`config.mk`:
```
export PLATFORM = asap7
export DESIGN_NAME = regfile_wb_scheduler_flat
export DESIGN_NICKNAME = d
export VERILOG_FILES = /design/src/rtl/regfile_wb_scheduler_if.sv /design/src/rtl/regfile_wb_scheduler.sv /design/src/flat_wrapper.sv
export SDC_FILE = /design/constraint.sdc
export NUM_CORES = 1
export LEC_CHECK = 0
export CAP_MARGIN = 0
export CORE_MARGIN = 1
export CORE_UTILIZATION = 50
export CORNER = TC
export DETAILED_ROUTE_END_ITERATION = 7
export DONT_BUFFER_PORTS = 1
export PLACE_DENSITY = 0.68
export SETUP_SLACK_MARGIN = 15.0
export SYNTH_ARGS = -nofsm -noshare
export SYNTH_HDL_FRONTEND = slang
export SYNTH_SLANG_ARGS = --single-unit
```
`constraint.sdc`:
```
# times in ps, capacitances in fF
create_clock -name clock -period 530 [get_ports clock]
set_input_delay 53 -clock clock [delete_from_list [all_inputs] [get_ports clock]]
set_output_delay 53 -clock clock [all_outputs]
set_load 3 [all_outputs]
```
`src/rtl/regfile_wb_scheduler_if.sv`:
```
// Bundle of issue, writeback and register-file commit signals for regfile_wb_scheduler.
// The scheduler connects through the slave modport; the pipeline side uses master.
interface regfile_wb_scheduler_if;
  logic        issue_valid;
  logic [4:0]  issue_rs;
  logic [4:0]  issue_rt;
  logic [4:0]  issue_dst;
  logic        issue_wr;
  logic        issue_stall;
  logic        alu_wb_valid;
  logic [4:0]  alu_wb_addr;
  logic [31:0] alu_wb_data;
  logic        mem_wb_valid;
  logic [4:0]  mem_wb_addr;
  logic [31:0] mem_wb_data;
  logic        mem_wb_ready;
  logic        rf_we;
  logic [4:0]  rf_addr;
  logic [31:0] rf_data;
  logic [31:0] busy;
  logic        overflow;

  modport master (
    output issue_valid, issue_rs, issue_rt, issue_dst, issue_wr,
    output alu_wb_valid, alu_wb_addr, alu_wb_data,
    output mem_wb_valid, mem_wb_addr, mem_wb_data,
    input  issue_stall, mem_wb_ready, rf_we, rf_addr, rf_data, busy, overflow
  );

  modport slave (
    input  issue_valid, issue_rs, issue_rt, issue_dst, issue_wr,
    input  alu_wb_valid, alu_wb_addr, alu_wb_data,
    input  mem_wb_valid, mem_wb_addr, mem_wb_data,
    output issue_stall, mem_wb_ready, rf_we, rf_addr, rf_data, busy, overflow
  );
endinterface

```
`src/rtl/regfile_wb_scheduler.sv`:
```
// Writeback scheduler: hazard scoreboard plus round-robin merge of a buffered ALU
// stream and a handshaked memory stream onto the single register-file write port.
module regfile_wb_scheduler #(
  parameter int FIFO_DEPTH = 4,
  parameter int ALU_SLACK  = 2
) (
  input logic                   clock,
  input logic                   reset,
  regfile_wb_scheduler_if.slave wb
);
  localparam int PTR_W = $clog2(FIFO_DEPTH);
  localparam int CNT_W = PTR_W + 1;
  localparam logic [CNT_W-1:0] FULL_LVL  = CNT_W'(FIFO_DEPTH);
  localparam logic [CNT_W-1:0] PRESS_LVL = CNT_W'(FIFO_DEPTH - 1);
  localparam logic [CNT_W-1:0] STALL_LVL = CNT_W'(FIFO_DEPTH - ALU_SLACK);

  typedef enum logic {SRC_ALU = 1'b0, SRC_MEM = 1'b1} src_e;

  logic [4:0]       fifo_addr_q [FIFO_DEPTH];
  logic [31:0]      fifo_data_q [FIFO_DEPTH];
  logic [PTR_W-1:0] wr_ptr_q, rd_ptr_q;
  logic [CNT_W-1:0] count_q, count_d;
  src_e             last_q, last_d;
  logic             rf_we_q, rf_we_d;
  logic [4:0]       rf_addr_q, rf_addr_d;
  logic [31:0]      rf_data_q, rf_data_d;
  logic [31:0]      busy_q, busy_d;
  logic             overflow_q, overflow_d;
  logic             grant_alu, grant_mem, push, stall, accept;

  // A pending register stops being a hazard in the cycle its commit is on the port.
  function automatic logic hazard(input logic [31:0] pend, input logic we,
                                  input logic [4:0] waddr, input logic [4:0] r);
    return pend[r] && !(we && (waddr == r));
  endfunction

  always_comb begin
    grant_alu = (count_q != '0) &&
                (!wb.mem_wb_valid || (count_q >= PRESS_LVL) || (last_q == SRC_MEM));
    grant_mem = wb.mem_wb_valid && !grant_alu && !reset;
    stall     = reset ||
                hazard(busy_q, rf_we_q, rf_addr_q, wb.issue_rs) ||
                hazard(busy_q, rf_we_q, rf_addr_q, wb.issue_rt) ||
                (wb.issue_wr && hazard(busy_q, rf_we_q, rf_addr_q, wb.issue_dst)) ||
                (count_q > STALL_LVL);
    accept     = wb.issue_valid && !stall;
    push       = wb.alu_wb_valid && (count_q != FULL_LVL);
    overflow_d = overflow_q || (wb.alu_wb_valid && (count_q == FULL_LVL));
    count_d    = count_q + CNT_W'(push) - CNT_W'(grant_alu);

    busy_d = busy_q;
    if (rf_we_q) busy_d[rf_addr_q] = 1'b0;
    if (accept && wb.issue_wr) busy_d[wb.issue_dst] = 1'b1;
    busy_d[0] = 1'b0;

    last_d    = last_q;
    rf_we_d   = 1'b0;
    rf_addr_d = rf_addr_q;
    rf_data_d = rf_data_q;
    if (grant_alu) begin
      last_d    = SRC_ALU;
      rf_addr_d = fifo_addr_q[rd_ptr_q];
      rf_data_d = fifo_data_q[rd_ptr_q];
      rf_we_d   = (fifo_addr_q[rd_ptr_q] != 5'd0);
    end else if (grant_mem) begin
      last_d    = SRC_MEM;
      rf_addr_d = wb.mem_wb_addr;
      rf_data_d = wb.mem_wb_data;
      rf_we_d   = (wb.mem_wb_addr != 5'd0);
    end
  end

  // Commit / control stage
  always_ff @(posedge clock or posedge reset) begin
    if (reset) begin
      wr_ptr_q   <= '0;
      rd_ptr_q   <= '0;
      count_q    <= '0;
      last_q     <= SRC_MEM;
      rf_we_q    <= 1'b0;
      rf_addr_q  <= 5'd0;
      rf_data_q  <= 32'd0;
      busy_q     <= 32'd0;
      overflow_q <= 1'b0;
    end else begin
      wr_ptr_q   <= push ? wr_ptr_q + PTR_W'(1) : wr_ptr_q;
      rd_ptr_q   <= grant_alu ? rd_ptr_q + PTR_W'(1) : rd_ptr_q;
      count_q    <= count_d;
      last_q     <= last_d;
      rf_we_q    <= rf_we_d;
      rf_addr_q  <= rf_addr_d;
      rf_data_q  <= rf_data_d;
      busy_q     <= busy_d;
      overflow_q <= overflow_d;
    end
  end

  // FIFO storage
  always_ff @(posedge clock) begin
    if (push) begin
      fifo_addr_q[wr_ptr_q] <= wb.alu_wb_addr;
      fifo_data_q[wr_ptr_q] <= wb.alu_wb_data;
    end
  end

  assign wb.issue_stall  = stall;
  assign wb.mem_wb_ready = grant_mem;
  assign wb.rf_we        = rf_we_q;
  assign wb.rf_addr      = rf_addr_q;
  assign wb.rf_data      = rf_data_q;
  assign wb.busy         = busy_q;
  assign wb.overflow     = overflow_q;
endmodule

```
`src/flat_wrapper.sv`:
```
// flat-port wrapper written by rule: the top's interface ports become plain ports
module regfile_wb_scheduler_flat 
#(
  parameter int FIFO_DEPTH = 4,
  parameter int ALU_SLACK  = 2
)
  (clock, reset, wb_issue_valid, wb_issue_rs, wb_issue_rt, wb_issue_dst, wb_issue_wr, wb_alu_wb_valid, wb_alu_wb_addr, wb_alu_wb_data, wb_mem_wb_valid, wb_mem_wb_addr, wb_mem_wb_data, wb_issue_stall, wb_mem_wb_ready, wb_rf_we, wb_rf_addr, wb_rf_data, wb_busy, wb_overflow);
  regfile_wb_scheduler_if wb_i ();
  input logic clock;
  input logic reset;
  input wire logic [$bits(wb_i.issue_valid)-1:0] wb_issue_valid;
  input wire logic [$bits(wb_i.issue_rs)-1:0] wb_issue_rs;
  input wire logic [$bits(wb_i.issue_rt)-1:0] wb_issue_rt;
  input wire logic [$bits(wb_i.issue_dst)-1:0] wb_issue_dst;
  input wire logic [$bits(wb_i.issue_wr)-1:0] wb_issue_wr;
  input wire logic [$bits(wb_i.alu_wb_valid)-1:0] wb_alu_wb_valid;
  input wire logic [$bits(wb_i.alu_wb_addr)-1:0] wb_alu_wb_addr;
  input wire logic [$bits(wb_i.alu_wb_data)-1:0] wb_alu_wb_data;
  input wire logic [$bits(wb_i.mem_wb_valid)-1:0] wb_mem_wb_valid;
  input wire logic [$bits(wb_i.mem_wb_addr)-1:0] wb_mem_wb_addr;
  input wire logic [$bits(wb_i.mem_wb_data)-1:0] wb_mem_wb_data;
  output wire logic [$bits(wb_i.issue_stall)-1:0] wb_issue_stall;
  output wire logic [$bits(wb_i.mem_wb_ready)-1:0] wb_mem_wb_ready;
  output wire logic [$bits(wb_i.rf_we)-1:0] wb_rf_we;
  output wire logic [$bits(wb_i.rf_addr)-1:0] wb_rf_addr;
  output wire logic [$bits(wb_i.rf_data)-1:0] wb_rf_data;
  output wire logic [$bits(wb_i.busy)-1:0] wb_busy;
  output wire logic [$bits(wb_i.overflow)-1:0] wb_overflow;
  assign wb_i.issue_valid = wb_issue_valid;
  assign wb_i.issue_rs = wb_issue_rs;
  assign wb_i.issue_rt = wb_issue_rt;
  assign wb_i.issue_dst = wb_issue_dst;
  assign wb_i.issue_wr = wb_issue_wr;
  assign wb_i.alu_wb_valid = wb_alu_wb_valid;
  assign wb_i.alu_wb_addr = wb_alu_wb_addr;
  assign wb_i.alu_wb_data = wb_alu_wb_data;
  assign wb_i.mem_wb_valid = wb_mem_wb_valid;
  assign wb_i.mem_wb_addr = wb_mem_wb_addr;
  assign wb_i.mem_wb_data = wb_mem_wb_data;
  assign wb_issue_stall = wb_i.issue_stall;
  assign wb_mem_wb_ready = wb_i.mem_wb_ready;
  assign wb_rf_we = wb_i.rf_we;
  assign wb_rf_addr = wb_i.rf_addr;
  assign wb_rf_data = wb_i.rf_data;
  assign wb_busy = wb_i.busy;
  assign wb_overflow = wb_i.overflow;
  regfile_wb_scheduler #(.FIFO_DEPTH(FIFO_DEPTH), .ALU_SLACK(ALU_SLACK)) u_core (.clock(clock), .reset(reset), .wb(wb_i));
endmodule
```
==> results of run 1 <==
==> metrics by stage <==
stage | power, mW | hold WS (ps) | worst slack, ps | util, %
global placement | 2.31 | 56.6 | 169 | 51.2
detailed placement | 2.31 | 56.1 | 165 | 51.2
finish | 2.83 | 7.50 | 71.6 | 58.3
floorplan | 2.23 | 53.7 | 27.0 | -
global route | 2.93 | 0.847 | 56.8 | 58.3
CTS | 2.83 | 1.18 | 69.6 | 58.2
==> cell families (layout without fill, tap and decap cells) <==
kind of cell           count (synthesis)  count (layout)
AO/OA/AOI/OAI                        459             459
AND/OR/NAND/NOR                      404             404
buffers and inverters                266             466
flip-flops                           226             226
XOR/XNOR                              13              13
other                                  2              79
==> state kept, by name, summed over array words and instances (netlist names), 2 cells and up <==
| name | count |
|---|---|
| u_core.count_q | 3 |
| u_core.rd_ptr_q | 2 |
| u_core.wb.rf_data | 32 |
| u_core.fifo_data_q | 128 |
| u_core.fifo_addr_q | 20 |
| u_core.wb.rf_addr | 5 |
| u_core.wb.busy | 31 |
| u_core.wr_ptr_q | 2 |
==> worst max path at each step <==
stage / to / slack, ps / depth (start not counted)
after CTS: wb_issue_stall / 70 / 7
after detailed placement: u_core.wb.busy[14] / 165 / 8
after floorplan: u_core.wb.rf_data[10] / 27 / 7
final: wb_issue_stall / 72 / 7
after global routing: wb_issue_stall / 57 / 7
after global placement: u_core.wb.busy[5] / 169 / 8
==> layout by cell type, fill, tap and decap left out, types with 3 or more instances in the layout <==
master | synthesis | routed
INVx1 | 167 | 167
AO22x1 | 4 | 4
AOI211x1 | 4 | 4
BUFx10 | 0 | 3
TIEHIx1 | 1 | 78
AO221x1 | 3 | 3
AO32x1 | 3 | 3
BUFx4f | 2 | 7
BUFx3 | 6 | 13
AO21x2 | 31 | 31
XOR2x2 | 6 | 6
NOR2x1 | 200 | 200
NAND2x1 | 100 | 100
BUFx4 | 0 | 3
AO21x1 | 221 | 221
OA21x2 | 52 | 52
BUFx8 | 0 | 25
XNOR2x2 | 7 | 7
DFFHQNx1 | 148 | 148
AND5x2 | 4 | 4
OR3x1 | 37 | 37
INVx2 | 2 | 3
OAI21x1 | 4 | 4
OR5x1 | 3 | 3
BUFx2 | 87 | 241
AOI21x1 | 31 | 31
DFFASRHQNx1 | 78 | 78
OA222x2 | 3 | 3
OA211x2 | 97 | 97
AND2x2 | 21 | 21
AND3x1 | 33 | 33
==> power by group <==
group	leakage (nW)	switching, mW	internal, mW
Sequential	46.9	0.192	0.893
Combinational	91.1	0.629	0.701
Clock	9.00	0.180	0.234
Total	147	1.00	1.83
==> worst register-to-register path, stage delays in order, from the launching register on <==
cell,delay [ps]
DFFASRHQNx1,92
XOR2x2,47
AND4x1,32
OA211x2,27
AO21x1,17
AO211x2,22
OA21x2,33
AND5x2,57
AO21x2,30
==> per-layer routing <==
layer / global-route usage (%) / share of wire [%]
M2: 26.1 / 40
M3: 21.0 / 46
M7: 0 / 0
M5: 2.39 / 3.7
M6: 0 / 0
M4: 2.62 / 10
==> what timing repair did <==
item	CTS	global route
setup buffers	0	0
hold endpoints to repair	237	1
hold buffers	230	2
==> final cells by class <==
class	count	area, um2	area share [%]
timing repair buffer	247	18.3	9.26
tie	79	3.46	1.74
clock inverter	3	0.190	0.0957
clock buffer	47	6.77	3.42
multi-input combinational	876	85.2	43.0
inverter	169	7.44	3.75
sequential	226	72.7	36.7
tap	136	3.97	2.00
==> impl_metrics.tcl, run 1 <==
set metrics [dict create \
    path_cells "INVx1 > OA21x2 > AOI211x1 > OR4x1 > AO32x1 > OA21x2 > NAND3x1" \
    path_class "register to output port" \
    initialDrtViolationCount 258 \
    reg2reg_setup_slack_ps 149 \
    synth_comb_area_leader "compound AO/OA/AOI/OAI gates" \
    relSlewSlack_pct 35.8 \
    core-area_um2 340 \
    fin_skew_ps 7.98 \
    viasPerCell 7.13 \
    grt_use_total_pct 10.7 \
    r2r-end "u_core.wb.busy[21]" \
    yosysMostFrequentCell "AO21x1" \
    m2_length_um 1520 \
    synth_fa_ha_area_share_pct 0 \
    synth.area.top_cells "DFFHQNx1 (25%), DFFASRHQNx1 (17%), AO21x1 (11%)" \
    hp-start "wb_mem_wb_addr[2]" \
    yosys_warnings 1 \
    clk_latency_ps 99 \
    dpl_cell_area_um2 174 \
    dieArea_um2 424 \
    grt_pass1_wl_um 5990 \
    max_freq_mhz 2180 \
    wl_m4_um 400 \
    place_hpwl_um 2450 \
    dr.pass1.iters 4 \
    critical_path_buf_inv_count 1 \
    netlist.area_leader.share_pct 25.0 \
    min_to "u_core.wb.rf_we" \
    leakage_nw 147 \
    drive_gt1_share_pct 31.8 \
    rr_startpoint "u_core.wb.rf_addr[4]" \
    cts_tree "done" \
    slowest_delay_ps 73 \
    fillers 1861 \
    post-route-period-util_pct 86.5 \
    place_inst 1501 \
    arrival_ps 405 \
    finalCriticalPeriod_ps 458 \
    synth.avg_cell_area_um2 0.126 \
    critical_path.top_delay_family "compound AO/OA/AOI/OAI gates" \
    hold_viol 0 \
    stdcell_count 1783 \
    synthCells 1370 \
    row_count 68 \
    synth_area_um2 173 \
    numCtsBuffers 27 \
    cts_sinks 226 \
    status "completed" \
    io_pins 168 \
    clkTransAtPathRegs_ps 16 \
    synthXorXnorAreaFrac_pct 1.21 \
    worst_slew_pin_slew_ps 205 \
    drtAntennaViolNets 0 \
    yosysTopAreaCell "DFFHQNx1" \
    crit_path_max_fanout 5 \
    place.gp.congestion 0.623 \
    clock_path_buffers 3 \
    die_w_um 20.6 \
    antenna_cells 0 \
    ys_seq_area_share_pct 42.0 \
    area_delta_synth_final_pct 14.5 \
    cts_max_level 1 \
    grt-ovfl-total 0 \
    rsz0062_at_grt "no" \
    final_nets 1721 \
    port_buffers 0 \
    grt_pass1_vias 11600 \
    path_common_cell "OA21x2" \
    routed_wl_um 3830 \
    yosysUniqueCellTypes 39 \
    initial_core_util_pct 50.9 \
    cp-start-kind "register" \
    critical_path.startpoint "u_core.wb.busy[16]" \
    holdPathStages 3 \
    vias 12700 \
    grt_max_degree 106 \
    synth_ff_type "DFFHQNx1" \
    synthArstFlopShare_pct 34.5 \
    worst_path_max_delay_cell "DFFASRHQNx1" \
    finalSetupTns_ps 0 \
    finalSetupViolations 0 \
    cts_resized 0 \
    crit_path_end_kind "output port" \
    wl_per_cell_um 2.15 \
    drc_errors 0 \
    die_h_um 20.6 \
    critical_path_required_ps 477 \
    rr_worst_depth 8 \
    synth_compound_area_share_pct 27.0 \
    root_buffer "BUFx4" \
    fin_area_um2 198 \
    p_per_area_mw_per_mm2 14300 \
    wl_m3_um 1770 \
    drv_cap 0 \
    drv_slew 0 \
    hp-class "input port to register" \
    ys_ff_latch 226 \
    ir_worst_vdd_mv 5.60 \
    synth-simple-area-share_pct 21.0 \
    yosys-top-cells-count "AO21x1 (221), NOR2x1 (200), INVx1 (167), DFFHQNx1 (148), NAND2x1 (100)" \
]
Note: power is estimated with default switching activity, not from simulation.
==> inputs of run 2 (changes only) <==
Settings changed: CORE_UTILIZATION 50 to 55, PLACE_DENSITY 0.68 to 0.73.
==> run 2 against run 1 <==
Largest cell class unchanged; sequential cell count unchanged; wire length shrank 2.2%; die area down 8.2%; hold slack lost 2.3 ps; setup slack got worse by 1.3 ps; highest routed layer unchanged.
==> impl_metrics.tcl, run 2 (same netlist as run 1, synthesis figures left out) <==
set metrics [dict create \
    ir_worst_vdd_mv 5.04 \
    antenna_cells 0 \
    cts_sinks 226 \
    dieArea_um2 389 \
    row_count 65 \
    cts_max_level 1 \
    grt_pass1_vias 11700 \
    postCtsSetupBuffers 0 \
    grt_use_total_pct 11.4 \
    port_buffers 0 \
    clock_path_buffers 3 \
    layout_commonest_cell "BUFx2" \
    combPwrFrac_pct 46.4 \
    drv_cap 0 \
    critical_path_required_ps 477 \
    hold_viol 0 \
    place_hpwl_um 2420 \
    routed_wl_um 3750 \
    p_sw_share_pct 35.2 \
    leakage_nw 148 \
    clkTransAtPathRegs_ps 17 \
    grtUsagem3_pct 22.6 \
    cp-start-kind "register" \
    crit_path_max_fanout 5 \
    die_h_um 19.7 \
    arrival_ps 407 \
    largest_register "u_core.fifo_data_q" \
    final_cell_mix "BUFx2 (238), AO21x1 (221), NOR2x1 (200)" \
    power_frac_clock_pct 15.3 \
    timing.final.ws_setup_ps 70.4 \
    vias 12800 \
    grt_max_degree 66 \
    power_frac_seq_pct 38.3 \
    final_nets 1722 \
    max_freq_mhz 2180 \
    worst_slew_pin_slew_ps 208 \
    use_m4_pct 3.07 \
    post-place-ws_ps 164 \
    numCtsBuffers 27 \
    io_pins 168 \
    hp-class "input port to register" \
    fin_util_pct 64.1 \
    holdBufCountCts 231 \
    p_per_area_mw_per_mm2 14400 \
    root_buffer "BUFx4" \
    place.gp.congestion 0.624 \
    drtAntennaViolNets 0 \
    grt_busiest_layer "M2" \
    wl_per_cell_um 2.11 \
    drv_slew 0 \
    die_w_um 19.7 \
    cts_resized 0 \
    initial_core_util_pct 55.8 \
    largest_reg_flops 128 \
    grt_pass1_wl_um 5800 \
    fillers 1589 \
    area_delta_synth_final_pct 14.8 \
    p_int_mw 1.85 \
    finalSetupViolations 0 \
    drive_gt1_share_pct 31.9 \
    finalCriticalPeriod_ps 460 \
    relSlewSlack_pct 35.1 \
    p_sw_mw 1.01 \
    core-area_um2 310 \
    gr-usage-m2_pct 27.4 \
    viasPerCell 7.20 \
    drc_errors 0 \
    rsz0062_at_grt "no" \
    path_class "register to output port" \
    post-route-period-util_pct 86.7 \
    finalSetupTns_ps 0 \
    clk_latency_ps 100 \
    cts_tree "done" \
    fin_skew_ps 8.15 \
    crit_path_end_kind "output port" \
    grt-ovfl-total 0 \
    dr.pass1.iters 4 \
    status "completed" \
    initialDrtViolationCount 301 \
]
run 2: cell type report:
class / instances / area, um2 / share of cell area (%)
Clock inverter: 2 / 0.219 / 0.110
Tap cell: 130 / 3.79 / 1.91
Multi-Input combinational cell: 876 / 85.2 / 42.9
Inverter: 169 / 7.44 / 3.74
Timing Repair Buffer: 248 / 18.6 / 9.34
Clock buffer: 48 / 7.23 / 3.64
Sequential cell: 226 / 72.7 / 36.6
Tie cell: 79 / 3.46 / 1.74
run 2: critical path, cell delays in order (launching register included):
cell	delay, ps
DFFASRHQNx1	75
INVx1	37
OA21x2	33
AOI211x1	18
OR4x1	41
AO32x1	30
OA21x2	35
NAND3x1	36
run 2: path summary, 6_finish.rpt:
kind                       slack, ps                         to  cells after the start          startpoint
max in group asynchronous        408              u_core.last_q                      4               reset
hold / removal                     5         u_core.wb.busy[24]                      3     wb_issue_dst[3]
setup / recovery                  70             wb_issue_stall                      7  u_core.wb.busy[16]
setup reg to reg                 144  u_core.fifo_data_q[0][13]                      7   u_core.count_q[0]
hold reg to reg                   59         u_core.wb.overflow                      1  u_core.wb.overflow
min in group asynchronous          9       u_core.wb.rf_data[0]                      4               reset
run 2: power groups by stage:
| stage | clock network [mW] | logic [mW] | registers [mW] |
|---|---|---|---|
| 6_report | 0.436 | 1.33 | 1.10 |
| 5_1_grt | 0.457 | 1.39 | 1.11 |
| 4_1_cts | 0.440 | 1.32 | 1.10 |
| 3_5_place_dp | 0 | 1.21 | 1.11 |
| 3_3_place_gp | 0 | 1.20 | 1.11 |
| 2_1_floorplan | 0 | 1.16 | 1.07 |
run 2: metal layers:
layer | routed length, um | up-vias
M7 | 0 | -
M6 | 0 | 0
M5 | 141 | 0
M4 | 446 | 155
M3 | 1720 | 816
M2 | 1440 | 6846
M1 | - | 4991
run 2: per-stage QoR:
step	total power [mW]	std cells	cell area (um2)	hold WS, ps
2_1_floorplan	2.23	1447	176	53.7
3_3_place_gp	2.30	1497	174	56.8
3_5_place_dp	2.32	1497	174	57.5
4_1_cts	2.86	1778	199	0.729
5_1_grt	2.95	1778	199	0.0882
6_report	2.86	1778	199	5.24
==> inputs of run 3 (changes only) <==
Settings changed: ABC_AREA set to 1.
==> run 3 against run 2 <==
Hold slack got worse by 0.093 ps; final cell count grew 1.3%; synthesized cell count is 8.0% higher; design area shrank 0.12%; setup slack improved by 29 ps; sequential cell count stayed put; combinational power up 11%; fmax grew 6.7%; register-to-register slack worse by 34 ps; first-iteration DRC count rose by 20%; critical endpoint is now wb_mem_wb_ready.
==> impl_metrics.tcl, run 3 <==
set metrics [dict create \
    post-route-period-util_pct 81.3 \
    root_buffer "BUFx4" \
    status "completed" \
    crit_path_end_kind "output port" \
    layout_commonest_cell "INVx1" \
    cts_sinks 226 \
    fin_area_um2 198 \
    yosys-top-cells-count "INVx1 (250), AO21x1 (233), NOR2x1 (185), OA21x2 (156), DFFHQNx1 (148)" \
    place_hpwl_um 2450 \
    leakage_nw 147 \
    dieArea_um2 402 \
    numCtsBuffers 28 \
    drtAntennaViolNets 0 \
    cp-start-kind "register" \
    power_mw 2.99 \
    path_class "register to output port" \
    arrival_ps 378 \
    worst_path_max_delay_cell "NOR2x1" \
    row_count 66 \
    vias 13300 \
    synth.area.top_cells "DFFHQNx1 (24%), DFFASRHQNx1 (16%), AO21x1 (11%)" \
    yosysTopAreaCell "DFFHQNx1" \
    cts_max_level 1 \
    largest_register "u_core.fifo_data_q" \
    routed_wl_um 3880 \
    synthCells 1479 \
    clk_latency_ps 101 \
    grt_use_total_pct 11.5 \
    postCtsSetupBuffers 0 \
    final_nets 1743 \
    port_buffers 0 \
    crit_path_max_fanout 20 \
    ys_seq_area_share_pct 40.5 \
    finalSetupViolations 0 \
    worst_slew_pin_slew_ps 251 \
    fin_skew_ps 8.61 \
    grt_max_degree 74 \
    die_w_um 20.1 \
    clock_path_buffers 3 \
    yosysMostFrequentCell "INVx1" \
    antenna_cells 0 \
    fin_util_pct 61.9 \
    synth_area_um2 179 \
    viasPerCell 7.37 \
    critical_path_required_ps 477 \
    grt_pass1_vias 12000 \
    area_delta_synth_final_pct 10.6 \
    finalSetupTns_ps 0 \
    ir_worst_vdd_mv 5.53 \
    yosys_warnings 1 \
    die_h_um 20.1 \
    slowest_delay_ps 70 \
    cts_tree "done" \
    dr.pass1.iters 4 \
    io_pins 168 \
    drv_slew 0 \
    finalCriticalPeriod_ps 431 \
    initialDrtViolationCount 362 \
    hold_viol 0 \
    p_per_area_mw_per_mm2 15100 \
    largest_reg_flops 128 \
    netlist.area_leader.share_pct 24.1 \
    rsz0062_at_grt "no" \
    ys_ff_latch 226 \
    clkTransAtPathRegs_ps 16 \
    initial_core_util_pct 56.0 \
    place.gp.congestion 0.564 \
    synth.avg_cell_area_um2 0.121 \
    drc_errors 0 \
    relSlewSlack_pct 21.7 \
    final_cell_mix "INVx1 (247), AO21x1 (233), NOR2x1 (185)" \
    synthArstFlopShare_pct 34.5 \
    drive_gt1_share_pct 24.4 \
    yosysUniqueCellTypes 37 \
    grt-ovfl-total 0 \
    grt_pass1_wl_um 6090 \
    max_freq_mhz 2320 \
    hp-class "input port to register" \
    drv_cap 0 \
    wl_per_cell_um 2.15 \
    synth_ff_type "DFFHQNx1" \
    dpl_cell_area_um2 180 \
    core-area_um2 320 \
    path_common_cell "NOR2x1" \
    path_cells "INVx1 > AO21x1 > NOR2x1 > INVx2 > NOR2x1 > BUFx6f" \
]
-- run 3: report_power, final --
group / leakage [nW] / internal, mW / switching (mW)
combinational: 89.3 / 0.710 / 0.761
clock: 10.2 / 0.268 / 0.184
sequential: 47.2 / 0.924 / 0.139
total: 147 / 1.90 / 1.08
-- run 3: cell type report --
class	instances	area, um2
fill	1743	122
multi-input combinational	895	86.8
sequential	226	72.7
timing repair buffer	163	12.5
inverter	255	11.3
clock buffer	51	7.61
tap	132	3.85
tie	79	3.46
clock inverter	1	0.117
-- run 3: layer usage --
metal	share of wire, %	vias to the layer above	wire [um]	track usage, %
M6	0	0	0	0
M7	0	-	0	0
M1	-	5078	-	-
M2	37	7091	1450	27.6
M5	3.6	0	140	2.41
M4	12	138	466	2.62
M3	47	966	1820	23.1
-- run 3: logic make-up (layout without fill, tap and decap cells) --
family,after synthesis,after routing,share of synthesized area (%)
flip-flops,226,226,40.5
buffers and inverters,356,470,11.0
AO/OA/AOI/OAI,532,532,29.8
other,2,79,0.0488
AND/OR/NAND/NOR,346,346,17.1
XOR/XNOR,17,17,1.52
-- run 3: worst paths after layout --
check	from	end	slack, ps	cells past startpoint
min	wb_mem_wb_addr[2]	u_core.wb.rf_we	5	3
min in group asynchronous	reset	u_core.wb.overflow	13	4
max in group asynchronous	reset	u_core.wb.busy[31]	444	4
min reg2reg	u_core.last_q	u_core.last_q	65	1
max reg2reg	u_core.count_q[0]	u_core.wb.rf_addr[3]	110	8
max	u_core.count_q[0]	wb_mem_wb_ready	99	6
-- run 3: repair_timing --
action,in CTS,in global routing
hold endpoints to repair,241,3
resized for setup,0,0
hold buffers,148,1
-- run 3: through the flow --
| stage | instances | worst slack (ps) | hold WS (ps) |
|---|---|---|---|
| after floorplan | 1556 | 145 | 59.7 |
| after global placement | 1601 | 164 | 60.7 |
| after detailed placement | 1601 | 159 | 60.7 |
| after CTS | 1801 | 92.2 | 0.0621 |
| after global routing | 1802 | 75.7 | 0.147 |
| final | 1802 | 99.2 | 5.15 |
-- run 3: worst max-delay path, delay by kind of cell, from the launching register on --
kind | cells | cell delay, ps
simple gates | 2 | 88
buf+inv | 3 | 86
compound gates | 1 | 33
flops | 1 | 66
